`config.mk`:
```
export PLATFORM = asap7
export DESIGN_NAME = i2c_req_arbiter
export DESIGN_NICKNAME = d
export VERILOG_FILES = /design/src/rtl/i2c_req_arbiter_pkg.sv /design/src/rtl/i2c_req_arbiter_rr_picker.sv /design/src/rtl/i2c_req_arbiter.sv
export SDC_FILE = /design/constraint.sdc
export NUM_CORES = 1
export LEC_CHECK = 0
export BUFFER_PORTS_ARGS = -buffer_cell BUFx2_ASAP7_75t_R
export CAP_MARGIN = 5
export CORE_MARGIN = 1
export CORE_UTILIZATION = 50
export CORNER = WC
export CTS_BUF_LIST = BUFx4_ASAP7_75t_R
export CTS_CLUSTER_SIZE = 16
export DETAILED_ROUTE_END_ITERATION = 16
export GPL_TIMING_DRIVEN = 0
export PLACE_DENSITY_LB_ADDON = 0.25
export SYNTH_ARGS = -nofsm -noshare
export SYNTH_HDL_FRONTEND = slang
export SYNTH_SLANG_ARGS = --single-unit
export TNS_END_PERCENT = 30
```
`constraint.sdc`:
```
# times in ps, capacitances in fF
create_clock -name clk -period 845 [get_ports clk]
set_input_delay 169 -clock clk [delete_from_list [all_inputs] [get_ports clk]]
set_output_delay 169 -clock clk [all_outputs]
set_load 1 [all_outputs]
```
`src/rtl/i2c_req_arbiter_pkg.sv`:
```
`default_nettype none
// ============================================================================
// Module  : i2c_req_arbiter_pkg
// Brief   : Shared types for the I2C requester arbiter.
// Revision: 1.0 - initial release
// ============================================================================
package i2c_req_arbiter_pkg;

  localparam int ADDR_W = 7;
  localparam int BYTE_W = 8;

  typedef logic [ADDR_W-1:0] address_t;
  typedef logic [BYTE_W-1:0] byte_t;

  typedef enum logic [2:0] {
    IDLE      = 3'd0,
    ARB       = 3'd1,
    LAUNCH    = 3'd2,
    WAIT_BUSY = 3'd3,
    WAIT_DONE = 3'd4,
    RELEASE   = 3'd5
  } arb_state_t;

  typedef struct packed {
    logic     rw;
    address_t addr;
    byte_t    data;
  } i2c_cmd_t;

endpackage
`default_nettype wire

```
`src/rtl/i2c_req_arbiter_rr_picker.sv`:
```
`default_nettype none
// ============================================================================
// Module  : rr_picker
// Brief   : Combinational round-robin select, search starts after rr_ptr_i.
// Revision: 1.0 - initial release
// ============================================================================
module rr_picker #(
  parameter  int NUM_REQ = 4,
  localparam int PTR_W   = $clog2(NUM_REQ)
) (
  input  logic [NUM_REQ-1:0] req_i,
  input  logic [PTR_W-1:0]   rr_ptr_i,
  output logic [NUM_REQ-1:0] winner_o,
  output logic               valid_o
);

  logic [PTR_W-1:0] idx;

  always_comb begin
    winner_o = '0;
    valid_o  = 1'b0;
    idx      = '0;
    for (int k = 1; k <= NUM_REQ; k++) begin
      idx = PTR_W'((int'(rr_ptr_i) + k) % NUM_REQ);
      if (!valid_o && req_i[idx]) begin
        winner_o[idx] = 1'b1;
        valid_o       = 1'b1;
      end
    end
  end

endmodule
`default_nettype wire

```
`src/rtl/i2c_req_arbiter.sv`:
```
`default_nettype none
// ============================================================================
// Module  : i2c_req_arbiter
// Brief   : Round-robin sharing of one I2C master with launch/timeout tracking.
// Revision: 1.0 - initial release
// ============================================================================
module i2c_req_arbiter
  import i2c_req_arbiter_pkg::*;
#(
  parameter int NUM_REQ     = 4,
  parameter int TIMEOUT_CYC = 1024
) (
  input  logic                     clk,
  input  logic                     reset_n,
  input  logic [NUM_REQ-1:0]       req,
  input  logic [NUM_REQ-1:0]       req_rw,
  input  address_t [NUM_REQ-1:0]   req_addr,
  input  byte_t [NUM_REQ-1:0]      req_data,
  output logic [NUM_REQ-1:0]       gnt,
  output logic [NUM_REQ-1:0]       done,
  output logic [NUM_REQ-1:0]       err,
  output logic                     m_en,
  output logic                     m_rw,
  output address_t                 m_addr,
  output byte_t                    m_data,
  input  logic                     m_busy,
  input  logic                     m_done
);

  localparam int               PTR_W    = $clog2(NUM_REQ);
  localparam int               TMR_W    = $clog2(TIMEOUT_CYC);
  localparam logic [TMR_W-1:0] TMR_LAST = TMR_W'(TIMEOUT_CYC - 1);

  arb_state_t         state_q, state_d;
  logic [NUM_REQ-1:0] gnt_q, gnt_d;
  logic [NUM_REQ-1:0] done_q, done_d;
  logic [NUM_REQ-1:0] err_q, err_d;
  logic               m_en_q, m_en_d;
  i2c_cmd_t           cmd_q, cmd_d;
  logic [PTR_W-1:0]   rr_ptr_q, rr_ptr_d;
  logic [TMR_W-1:0]   timer_q, timer_d;

  logic [NUM_REQ-1:0] pick_win;
  logic               pick_valid;
  logic [PTR_W-1:0]   win_idx;
  i2c_cmd_t           win_cmd;

  rr_picker #(.NUM_REQ(NUM_REQ)) u_picker (
    .req_i    (req),
    .rr_ptr_i (rr_ptr_q),
    .winner_o (pick_win),
    .valid_o  (pick_valid)
  );

  always_comb begin
    win_idx = '0;
    win_cmd = '0;
    for (int i = 0; i < NUM_REQ; i++) begin
      if (pick_win[i]) begin
        win_idx = PTR_W'(i);
        win_cmd = '{rw: req_rw[i], addr: req_addr[i], data: req_data[i]};
      end
    end
  end

  // done/err are single-cycle pulses, so they default to zero every cycle.
  always_comb begin
    state_d  = state_q;
    gnt_d    = gnt_q;
    done_d   = '0;
    err_d    = '0;
    m_en_d   = m_en_q;
    cmd_d    = cmd_q;
    rr_ptr_d = rr_ptr_q;
    timer_d  = timer_q;
    case (state_q)
      IDLE: begin
        if (|req) state_d = ARB;
      end
      ARB: begin
        if (pick_valid) begin
          cmd_d    = win_cmd;
          gnt_d    = pick_win;
          rr_ptr_d = win_idx;
          state_d  = LAUNCH;
        end else begin
          state_d = IDLE;
        end
      end
      LAUNCH: begin
        m_en_d  = 1'b1;
        timer_d = '0;
        state_d = WAIT_BUSY;
      end
      WAIT_BUSY: begin
        if (m_busy) begin
          m_en_d  = 1'b0;
          timer_d = '0;
          state_d = WAIT_DONE;
        end else if (timer_q == TMR_LAST) begin
          m_en_d  = 1'b0;
          err_d   = gnt_q;
          state_d = RELEASE;
        end else begin
          timer_d = timer_q + 1'b1;
        end
      end
      WAIT_DONE: begin
        m_en_d = 1'b0;
        // Completion takes priority over a coincident timeout.
        if (m_done) begin
          done_d  = gnt_q;
          state_d = RELEASE;
        end else if (timer_q == TMR_LAST) begin
          err_d   = gnt_q;
          state_d = RELEASE;
        end else begin
          timer_d = timer_q + 1'b1;
        end
      end
      RELEASE: begin
        gnt_d   = '0;
        state_d = IDLE;
      end
      default: state_d = IDLE;
    endcase
  end

  always_ff @(posedge clk or negedge reset_n) begin
    if (!reset_n) begin
      state_q  <= IDLE;
      gnt_q    <= '0;
      done_q   <= '0;
      err_q    <= '0;
      m_en_q   <= 1'b0;
      cmd_q    <= '0;
      rr_ptr_q <= PTR_W'(NUM_REQ - 1);
      timer_q  <= '0;
    end else begin
      state_q  <= state_d;
      gnt_q    <= gnt_d;
      done_q   <= done_d;
      err_q    <= err_d;
      m_en_q   <= m_en_d;
      cmd_q    <= cmd_d;
      rr_ptr_q <= rr_ptr_d;
      timer_q  <= timer_d;
    end
  end

  assign gnt    = gnt_q;
  assign done   = done_q;
  assign err    = err_q;
  assign m_en   = m_en_q;
  assign m_rw   = cmd_q.rw;
  assign m_addr = cmd_q.addr;
  assign m_data = cmd_q.data;

endmodule
`default_nettype wire

```
# --- After elaboration in Yosys (flattened, before gate mapping) ---
# Index checks and enable logic that the tools add are counted.
# Widths: inputs -> output; s select.
word_totals:
  reg_bits: 44
  input_bits: 72
  output_inout_bits: 29
op_classes:
  muxes: 52
  n_eq_ne: 10
  n_bitwise: 3
  n_reduce_logical: 18
  n_lt_le_gt_ge: 8
  addsub: 5
ops:
  columns: ["cell", "count"]
  rows:
  - ["$mux 16", 4]
  - ["$mux 4", 10]
  - ["$mux 10", 3]
  - ["$pmux 10 s3", 1]
  - ["$pmux 4 s2", 2]
  - ["$mux 1", 15]
  - ["$pmux 3 s5", 1]
  - ["$lt 2x3->1 const B", 4]
  - ["$mux 3", 4]
  - ["$or 4x4->4", 3]
  - ["$add 10x1->10 const B", 1]
  - ["$eq 10x10->1 const B", 1]
  - ["$bmux 1 s2", 4]
  - ["$demux 1 s2", 4]
  - ["$ge 2x1->1 const B", 4]
  - ["$reduce_and 2->1", 4]
  - ["$logic_and 1x1->1", 7]
  - ["$eq 3x2->1 const B", 2]
  - ["$eq 3x3->1 const B", 2]
  - ["$mux 2", 3]
  - ["$ne 2x2->1 const B", 3]
  - ["$add 2x1->2 const B", 2]
  - ["$add 2x2->2 const B", 2]
  - ["$reduce_or 4->1", 1]
  - ["other kinds (7)", 9]

# --- Depth between registers and ports, before layout ---
# Gate-level depths: netlist of run 1.
logic_depth:
  word_depth: 17
  mapped_depth: 8
  mapped_depth_nobuf: 5

# --- Cells and area by module ---
# From an unflattened synthesis of run 1, not the netlist that was laid out.
unflattened:
  hier_cells: 335
  area_unflattened_um2: 44.134
modules_own_cells:
  columns: ["module", "n_inst", "seq_area_each_um2", "area_each_um2", "cells_per_inst"]
  rows:
  - ["i2c_req_arbiter", 1, 16.680, 41.611, 309]
  - ["rr_picker", 1, 0.000, 2.522, 26]

# --- Worst setup path after synthesis of run 1 ---
# No wires, ideal clock.
synth_path:
  kind: "in2reg"
  start: "input req[2]"
  end: "register cmd_q, in the netlist m_addr[0]"
  t_arrival_ps: 399.7
  setup_slack_ps: 406.0
  setup_ps: 39.3
  path_buffers: 2
  cell_stages: 6
  required_ps: 805.7
  cell_sequence: "OR2x2 AO221x1 BUFx3 BUFx2 OA222x2 AOI22x1"
synth_via:
  elab_chain_cells: 16
  word_cells_on_any_way: 30
synth_rtl:
  columns: ["item", "line", "text"]
  rows:
  - ["start: declaration", "i2c_req_arbiter.sv:15", "input logic [NUM_REQ-1:0] req,"]
  - ["$bmux 1 s2", "i2c_req_arbiter_rr_picker.sv:25", "if (!valid_o && req_i[idx]) begin"]
  - ["$mux 1 (implied by the code)", "i2c_req_arbiter_rr_picker.sv:25", null]
  - ["$mux 1", "i2c_req_arbiter_rr_picker.sv:25", null]
  - ["$logic_not 1->1", "i2c_req_arbiter_rr_picker.sv:25", null]
  - ["$logic_and 1x1->1", "i2c_req_arbiter_rr_picker.sv:25", null]
  - ["$mux 1", "i2c_req_arbiter_rr_picker.sv:25", null]
  - ["$logic_not 1->1", "i2c_req_arbiter_rr_picker.sv:25", null]
  - ["$logic_and 1x1->1", "i2c_req_arbiter_rr_picker.sv:25", null]
  - ["$mux 1", "i2c_req_arbiter_rr_picker.sv:25", null]
  - ["$logic_not 1->1", "i2c_req_arbiter_rr_picker.sv:25", null]
  - ["$logic_and 1x1->1", "i2c_req_arbiter_rr_picker.sv:25", null]
  - ["$mux 4", "i2c_req_arbiter_rr_picker.sv:25", null]
  - ["$mux 16 (4 in series)", "i2c_req_arbiter.sv:59", "if (pick_win[i]) begin"]
  - ["end signal: assignment", "i2c_req_arbiter.sv:145", "cmd_q <= cmd_d;"]
  - ["end: declaration", "i2c_req_arbiter.sv:39", "i2c_cmd_t cmd_q, cmd_d;"]
# Several ways; a longest one is shown, not always the timed one. The select of a mux whose other input is x is not followed.
# A chain may end at the register's enable or synchronous reset.

# --- Final worst setup path of run 1 ---
layout_path:
  start: "register gnt_q[1], in the netlist gnt[1]"
  end: "output gnt[1]"
layout_rtl:
  columns: ["item", "line", "text"]
  rows:
  - ["start: declaration", "i2c_req_arbiter.sv:35", "logic [NUM_REQ-1:0] gnt_q, gnt_d;"]
  - ["start signal: assignment", "i2c_req_arbiter.sv:141", "gnt_q <= gnt_d;"]
  - ["end: declaration", "i2c_req_arbiter.sv:19", "output logic [NUM_REQ-1:0] gnt,"]
# No word-level cell between the ends.

==> run_results.csv, run 1 <==
group,metric,value,unit
worst_setup_path,cp-start-kind,"flop",
worst_setup_path,r2r-start,"rr_ptr_q[1]",
worst_setup_path,rr_worst_depth,7,
clock_tree,cts_buffers,5,
logic_synthesis,synth_cells,307,
floorplan,die_area,122,um2
clock_tree,post-cts-setup-buffers,0,
clock_tree,clk_latency,83,ps
floorplan,core,79.9,um2
global_route,grt_usage,8.67,%
worst_setup_path,crit_path_end_kind,"output pin",
timing,hold_viol,0,
logic_synthesis,yosysMostFrequentCell,"INVx1",
logic_synthesis,syn_area_per_cell,0.133,um2
worst_setup_path,r2r_slack,416,ps
clock_tree,clkTransAtPathRegs,41,ps
logic_synthesis,ys_seq_elements,44,
pwr,p_leak,520,nW
timing,rsz0062_at_grt,"no",
run,maxCapViolCount,0,
routing,first_iter_violations,127,
clock_tree,cts_tree,"done",
worst_setup_path,cp_data_required_time,676,ps
routing,vias,3242,
layout,antenna_cells,0,
global_route,grt_max_degree,45,
layout,area_delta_synth_final,30.2,%
timing,finalSetupViolCount,0,
logic_synthesis,yosys-top-cells-count,"INVx1 (89), DFFASRHQNx1 (44), AOI21x1 (21)",
clock_tree,clock_sinks,44,
timing,worst_pin_slew,186,ps
clock_tree,cts_max_path_buffers,2,
place,gp_congestion,0.529,
logic_synthesis,ys_types,35,
worst_setup_path,cp.arrival,266,ps
global_route,grt_pass1_vias,3186,
global_route,grt_busiest_layer,"M2",
timing,final.setup.tns,0,ps
floorplan,rows,33,
timing,max_freq,2300,MHz
routing,routed_via_density,6.16,
routing,drtAntennaViolNets,0,
worst_setup_path,cp_max_fo,4,
floorplan,die_w,11.0,um
timing,timing.hold.ws,78.0,ps
logic_synthesis,yosys_warnings,1,
clock_tree,root_buffer,"BUFx4",
timing,maxSlewViolCount,0,
routing,wl_per_cell,1.60,um
floorplan,io_pins,101,
logic_synthesis,ys_seq_area_share,40.8,%
pwr,ir_drop,0.00153,V
pwr,power_density,4840,nW/um2
timing,relSlewSlack,41.9,%
logic_synthesis,synth_area,40.9,um2
timing,fin_crit,435,ps
layout,drive_above_1_share,39.1,%
clock_tree,cts_resized,0,
timing,finalCritPeriodShare,51.5,%
global_route,grt_util_m4,4.30,%
run_status,status,"finished, final reports clean",
global_route,grt_overflow,0,
timing,skew,5.11,ps
worst_hold_path,hp-class,"in -> async",
routing,wl,844,um
worst_setup_path,critPathKind,"reg -> out",
clock_tree,ctsHoldBuffers,0,
logic_synthesis,ys.flop_type,"DFFASRHQNx1",
global_route,m2_usage,17.6,%
place,hpwl,653,um
global_route,grt_pass1_wl,1390,um
logic_synthesis,ys_async_sr_fraction,100,%
logic_synthesis,synth_area_leaders,"DFFASRHQNx1 (41%), INVx1 (9.5%), OA222x2 (6.8%)",
logic_synthesis,synth.top_cell.area_share,40.8,%
layout,fill_cells,481,
logic_synthesis,yosys.area.top_type,"DFFASRHQNx1",
floorplan,start_util,51.2,%
layout,nets,531,
clock_tree,htreeDepth,2,
routing,firstDrtPassIters,2,
place,portBuffers,100,
global_route,use_m3,16.9,%
routing,route.detailed.drc,0,
floorplan,die_h,11.0,um
worst_setup_path,r2r-end,"m_addr[3]",
[state kept, by name, indices dropped and copies added, names as in the netlist]
| name | cells |
|---|---|
| err | 4 |
| m_en | 1 |
| m_rw | 1 |
| m_addr | 7 |
| state_q | 3 |
| timer_q | 10 |
| gnt | 4 |
| done | 4 |
| m_data | 8 |
| rr_ptr_q | 2 |
[critical path, stage by stage, from the launching register on]
cell and delay, ps:
DFFASRHQNx1 126, INVx1 25, BUFx2 32
[cell type report]
type / count / area [um2] / area share (%)
Tie cell: 44 / 1.92 / 3.62
Clock inverter: 3 / 0.277 / 0.521
Tap cell: 66 / 1.92 / 3.62
Clock buffer: 5 / 0.510 / 0.959
Sequential cell: 44 / 16.7 / 31.3
Timing Repair Buffer: 102 / 7.76 / 14.6
Inverter: 91 / 4.04 / 7.59
Multi-Input combinational cell: 148 / 17.5 / 32.9
Buffer: 23 / 2.58 / 4.85
[power breakdown]
group	internal [W]	switching (W)	leakage (nW)
Combinational	0.0000741	0.0000779	410
Clock	0.0000100	0.0000172	12.8
Sequential	0.0000651	0.0000131	97.1
Total	0.000149	0.000108	520
[metal layers]
metal	share of wire, %	routed length, um
M7	0	0
M6	0	0
M5	6.8	57
M4	11	94
M3	47	399
M2	35	293
[kinds of logic after synthesis]
kind of cell    Yosys count  share of synthesized area (%)
other cells               1                          0.107
simple gates             54                           12.7
compound gates           93                           29.8
xor+xnor                  1                          0.392
flops                    44                           40.8
buf+inv                 114                           16.2
[how the worst max path moves through the flow]
stage	depth (start not counted)	start	slack, ps	endpoint
2_1_floorplan	6	req[2]	406	m_addr[0]
3_3_place_gp	7	req[1]	345	m_addr[2]
3_5_place_dp	7	req[1]	340	m_addr[3]
4_1_cts	2	gnt[1]	408	gnt[1]
5_1_grt	2	gnt[1]	402	gnt[1]
6_report	2	gnt[1]	410	gnt[1]
[per-stage QoR]
step | utilization, % | area (um2) | total power [W] | instances | setup WS (ps)
after global routing | 66.6 | 53.2 | 0.000269 | 526 | 402
after detailed placement | 65.1 | 52.0 | 0.000232 | 516 | 340
after global placement | 65.1 | 52.0 | 0.000229 | 516 | 345
after CTS | 66.0 | 52.8 | 0.000258 | 524 | 408
after floorplan | - | 42.7 | 0.000199 | 350 | 406
final | 66.6 | 53.2 | 0.000258 | 526 | 410
[cell usage in the layout (no fill, tap or decap), types with 8 or more instances in the layout]
master / instances
BUFx6f: 9
BUFx2: 105
AOI22x1: 16
DFFASRHQNx1: 44
AOI21x1: 21
INVx1: 89
NAND2x1: 8
NOR2x1: 11
OA222x2: 16
TIEHIx1: 44
AO21x1: 12
OR3x1: 9
No activity file was read; power rests on OpenSTA's default activity.
==> run 2, diff against run 1 <==
Settings changed: CORE_UTILIZATION 50 to 49.
Clock period 845 ps to 380 ps, I/O delays scaled along.
==> run 2 against run 1 <==
  * Final area up 5.6%
  * Critical endpoint is now timer_q[2]
  * Die area up 1.7%
  * Sequential share of layout area down 1.7 points
  * Non-clock buffer count up 25
  * The flow now finishes with violations (setup timing)
  * Largest cell class unchanged
  * Combinational power rose to 2.5 times the previous value
  * Setup slack worse by 430 ps
  * Clock-buffer cell count up 1
  * Largest power group unchanged
  * Total power up 140%
  * Sequential cell count unchanged
  * Worst hold slack worse by 60 ps
==> run_results.csv, run 2 (synthesis gave the netlist of run 1 again) <==
group,metric,value,unit
run_status,status,"finished, violations left",
run_status,violations,"setup timing",
timing,rsz0062_at_grt,"yes",
timing,finalSetupViolCount,24,
routing,wl,903,um
layout,final_common_cell,"BUFx2",
place,hpwl,668,um
routing,route.detailed.drc,0,
clock_tree,clk_latency,82,ps
place,gp_congestion,0.528,
routing,wl_per_cell,1.64,um
timing,worst_pin_slew,97.8,ps
timing,fin_crit,397,ps
floorplan,die_area,124,um2
clock_tree,cts_max_path_buffers,2,
timing,hold_viol,0,
timing,finalCritPeriodShare,104,%
layout,final_cells,550,
clock_tree,cts_tree,"done",
layout,area_delta_synth_final,37.5,%
clock_tree,clock_sinks,44,
global_route,grt_pass1_vias,3232,
floorplan,rows,33,
routing,drtAntennaViolNets,0,
pwr,p_seq_share,28.4,%
worst_hold_path,hp-class,"in -> async",
layout,drive_above_1_share,42.6,%
worst_setup_path,cp-start-kind,"flop",
timing,max_freq,2520,MHz
timing,skew,4.91,ps
place,portBuffers,100,
pwr,ir_drop,0.00382,V
worst_setup_path,crit_path_end_kind,"flop",
pwr,pwr-share-clk,9.1,%
global_route,grt_max_degree,45,
worst_setup_path,cp_data_required_time,435,ps
worst_setup_path,worst_path_most_repeated_cell,"BUFx6f",
routing,firstDrtPassIters,4,
pwr,p_int,0.000365,W
timing,final.setup.tns,-276,ps
timing,relSlewSlack,69.4,%
place,dpl.cell_count,516,
layout,largest_register,"timer_q",
floorplan,die_h,11.1,um
global_route,grt_pass1_wl,1450,um
pwr,power_density,10900,nW/um2
worst_setup_path,cp.arrival,452,ps
floorplan,io_pins,101,
worst_setup_path,critPathKind,"reg -> reg",
clock_tree,root_buffer,"BUFx4",
floorplan,start_util,50.6,%
layout,largest_register_ff_count,10,
routing,first_iter_violations,98,
layout,nets,556,
pwr,finalPower,0.000610,W
worst_setup_path,worst_path_max_delay_cell,"DFFASRHQNx1",
clock_tree,cts_buffers,5,
pwr,swShare,40.0,%
worst_setup_path,cp_cell_sequence,"BUFx6f -> NAND2x1 -> OR3x2 -> BUFx6f -> AOI211x1 -> BUFx3 -> XNOR2x2 -> AND2x2",
pwr,power.share.combinational,62.5,%
clock_tree,htreeDepth,2,
run,maxCapViolCount,0,
global_route,grt_overflow,0,
worst_setup_path,cp_max_fo,6,
worst_setup_path,slowest_delay,99,ps
floorplan,die_w,11.1,um
pwr,p_switching,0.000244,W
routing,vias,3371,
layout,final_cell_mix,"BUFx2 (114), INVx1 (89), DFFASRHQNx1 (44), TIEHIx1 (44)",
global_route,grt_usage,9.03,%
clock_tree,clkTransAtPathRegs,36,ps
layout,fill_cells,431,
timing,timing.hold.ws,17.9,ps
floorplan,core,80.8,um2
routing,routed_via_density,6.13,
timing,maxSlewViolCount,0,
layout,antenna_cells,0,
timing,fin_ws,-17.0,ps
pwr,p_leak,588,nW
## run 2: cell count changes in the layout (fill, tap and decap cells not counted), sizes merged
cell,change
BUF,+26
INV,-2
## run 2: final timing paths
| path | slack [ps] | cells after the start | endpoint | from |
|---|---|---|---|---|
| setup / recovery | -17 | 8 | timer_q[2] | state_q[0] |
| hold / removal | 18 | 2 | m_data[3] | reset_n |
| setup reg to reg | -17 | 8 | timer_q[2] | state_q[0] |
| hold reg to reg | 83 | 1 | m_data[5] | m_data[5] |
| max in group asynchronous | 226 | 4 | m_data[2] | reset_n |
| min in group clk | 25 | 3 | m_data[4] | req_data[28] |
## run 2: final cells by class
class	instances	area (um2)	share of cell area, %
well taps	66	1.92	3.43
repair buffers	129	10.4	18.5
flip-flops and latches	44	16.7	29.7
multi-input cells	148	17.6	31.4
tie cells	44	1.92	3.43
inverters	91	4.04	7.19
clock inverters	1	0.0583	0.104
clock buffers	6	0.612	1.09
plain buffers	21	2.92	5.19
## run 2: per-stage QoR
stage / cell area, um2 / util (%) / setup slack [ps]
after floorplan: 42.9 / - / -15.2
after global placement: 52.1 / 64.5 / -34.1
after detailed placement: 52.1 / 64.5 / -39.9
after CTS: 55.3 / 68.5 / -14.6
after global routing: 56.2 / 69.5 / -29.3
final: 56.2 / 69.5 / -17.0
## run 2: power by group through the flow
stage               clock network, W  registers (W)  logic [W]
finish                     0.0000556       0.000173   0.000381
global placement                   0       0.000176   0.000334
CTS                        0.0000562       0.000173   0.000375
global route               0.0000593       0.000175   0.000400
detailed placement                 0       0.000177   0.000339
floorplan                          0       0.000173   0.000271
## run 2: critical path, delay by kind of cell, from the launching register on
kind / cells / cell delay [ps]
buf+inv: 3 / 104
flops: 1 / 99
simple gates: 3 / 98
xor+xnor: 1 / 41
compound gates: 1 / 27
## run 2: what timing repair did
item                       in CTS  in global routing
cloned                          1                  0
gates resized for setup        16                  4
hold endpoints to repair        0                 11
setup buffers                  24                  1
setup endpoints to repair      28                 32
pin swaps                      19                  6
hold buffers                    0                  1
## run 2: layer usage
| layer | vias to the layer above | track usage (%) | routed length (um) |
|---|---|---|---|
| M7 | - | 0 | 0 |
| M6 | 0 | 0 | 0 |
| M5 | 0 | 4.34 | 60 |
| M4 | 59 | 3.92 | 104 |
| M3 | 215 | 17.5 | 440 |
| M2 | 1776 | 18.7 | 298 |
| M1 | 1321 | - | - |
==> run 3, diff against run 2 <==
Settings changed: CORE_ASPECT_RATIO set to 1.2.
==> run 3 against run 2 <==
  * The flow still finishes with violations (setup timing)
  * Sequential power hardly changed
  * Non-clock buffer count shrank 5
  * Clock power up 1%
  * Combinational power shrank 3%
  * Utilization hardly changed
  * Via count shrank 0.74%
  * Critical endpoint is now m_addr[1]
==> run_results.csv, run 3 (synthesis gave the netlist of run 1 again) <==
group,metric,value,unit
routing,wl_per_cell,1.53,um
layout,multi_input_area,17.7,um2
floorplan,io_pins,101,
clock_tree,clk_latency,82,ps
layout,final_common_cell,"BUFx2",
routing,vias,3346,
clock_tree,clkTransAtPathRegs,39,ps
clock_tree,cts_buffers,5,
layout,final_cell_mix,"BUFx2 (118), INVx1 (88), DFFASRHQNx1 (44), TIEHIx1 (44), AOI21x1 (21)",
layout,final_cells,552,
routing,wl,846,um
timing,finalSetupViolCount,24,
run,maxCapViolCount,0,
global_route,use_m3,16.4,%
layout,register_area,16.7,um2
clock_tree,root_buffer,"BUFx4",
worst_setup_path,cp-start-kind,"flop",
layout,antenna_cells,0,
routing,firstDrtPassIters,4,
layout,final_core_utilization,69.5,%
place,placed_cell_area,52.3,um2
global_route,grt_pass1_vias,3156,
clock_tree,htreeDepth,2,
timing,skew,5.64,ps
layout,drive_above_1_share,42.7,%
layout,fill_cells,451,
layout,area_delta_synth_final,36.5,%
global_route,grt_max_degree,45,
pwr,ir_drop,0.00412,V
timing,fin_crit,401,ps
layout,largest_register,"timer_q",
clock_tree,cts_tree,"done",
global_route,grt_pass1_wl,1380,um
timing,maxSlewViolCount,0,
worst_hold_path,hp-class,"in -> async",
timing,rsz0062_at_grt,"yes",
pwr,power_density,10800,nW/um2
global_route,grt_usage,8.32,%
timing,finalCritPeriodShare,106,%
layout,finalInstanceArea,55.8,um2
floorplan,core,80.3,um2
floorplan,die_h,12.0,um
run_status,violations,"setup timing",
global_route,grt_busiest_layer,"M2",
run_status,status,"finished, violations left",
pwr,p_leak,565,nW
routing,drtAntennaViolNets,0,
worst_setup_path,crit_path_end_kind,"flop",
timing,hold_viol,0,
global_route,grt_util_m4,3.75,%
routing,routed_via_density,6.06,
worst_setup_path,critPathKind,"reg -> reg",
timing,timing.hold.ws,7.68,ps
floorplan,die_w,10.3,um
global_route,m2_usage,16.7,%
worst_setup_path,cp_max_fo,8,
floorplan,die_area,124,um2
timing,max_freq,2490,MHz
layout,nets,551,
floorplan,rows,36,
place,portBuffers,100,
timing,fin_ws,-21.4,ps
clock_tree,clock_sinks,44,
layout,largest_register_ff_count,10,
timing,final.setup.tns,-326,ps
worst_setup_path,cp_data_required_time,434,ps
timing,relSlewSlack,69.2,%
global_route,grt_overflow,0,
place,gp_congestion,0.540,
routing,first_iter_violations,52,
clock_tree,cts_max_path_buffers,2,
routing,route.detailed.drc,0,
floorplan,start_util,50.9,%
worst_setup_path,cp.arrival,456,ps
place,dpl.cell_count,522,
place,hpwl,647,um
timing,worst_pin_slew,98.6,ps
## run 3: repair_timing
item | in CTS | in global routing
endpoints found under the setup margin | 28 | 32
hold buffers | 0 | 1
resized for setup | 11 | 11
pin swaps | 15 | 25
gates cloned | 1 | 1
hold endpoints to repair | 0 | 6
setup buffers | 13 | 7
## run 3: where the power goes
group | switching, W | internal (W) | total (W) | leakage, nW
combinational | 0.000181 | 0.000190 | 0.000371 | 457
clock | 0.0000350 | 0.0000213 | 0.0000563 | 11.4
sequential | 0.0000290 | 0.000145 | 0.000174 | 97.1
total | 0.000245 | 0.000356 | 0.000601 | 565
## run 3: layout make-up
cell class,count,area share (%)
clock buffer,5,0.915
clock inverter,3,0.392
sequential,44,29.9
inverter,91,7.26
timing repair buffer,125,17.6
tie,44,3.45
tap,72,3.76
buffer,20,4.94
multi-input combinational,148,31.7
## run 3: through the flow
| stage | worst slack, ps | power [W] |
|---|---|---|
| final | -21.4 | 0.000601 |
| after global routing | -34.0 | 0.000628 |
| after CTS | -23.2 | 0.000587 |
| after detailed placement | -34.4 | 0.000515 |
| after global placement | -34.0 | 0.000510 |
| after floorplan | -15.2 | 0.000444 |
## run 3: critical path, stage by stage, from the launching register on
cell,delay [ps]
DFFASRHQNx1,99
BUFx6f,40
AO21x1,34
AO21x1,31
AO21x1,34
BUFx6f,32
BUFx6f,29
OA222x2,49
AOI22x1,23
## run 3: routing by layer
| metal | part of all wire (%) | wire (um) |
|---|---|---|
| M2 | 32 | 271 |
| M3 | 48 | 408 |
| M4 | 12 | 105 |
| M5 | 7.1 | 60 |
| M6 | 0 | 0 |
| M7 | 0 | 0 |
## run 3: final timing paths
check                      slack, ps        end  depth (start not counted)         start
setup / recovery                 -21  m_addr[1]                          8   rr_ptr_q[0]
min in group clk                  23  m_data[0]                          3  req_data[24]
max in group asynchronous        255     gnt[0]                          4       reset_n
hold reg to reg                   82  m_addr[5]                          1     m_addr[5]
setup reg to reg                 -21  m_addr[1]                          8   rr_ptr_q[0]
hold / removal                     8  m_data[5]                          2       reset_n
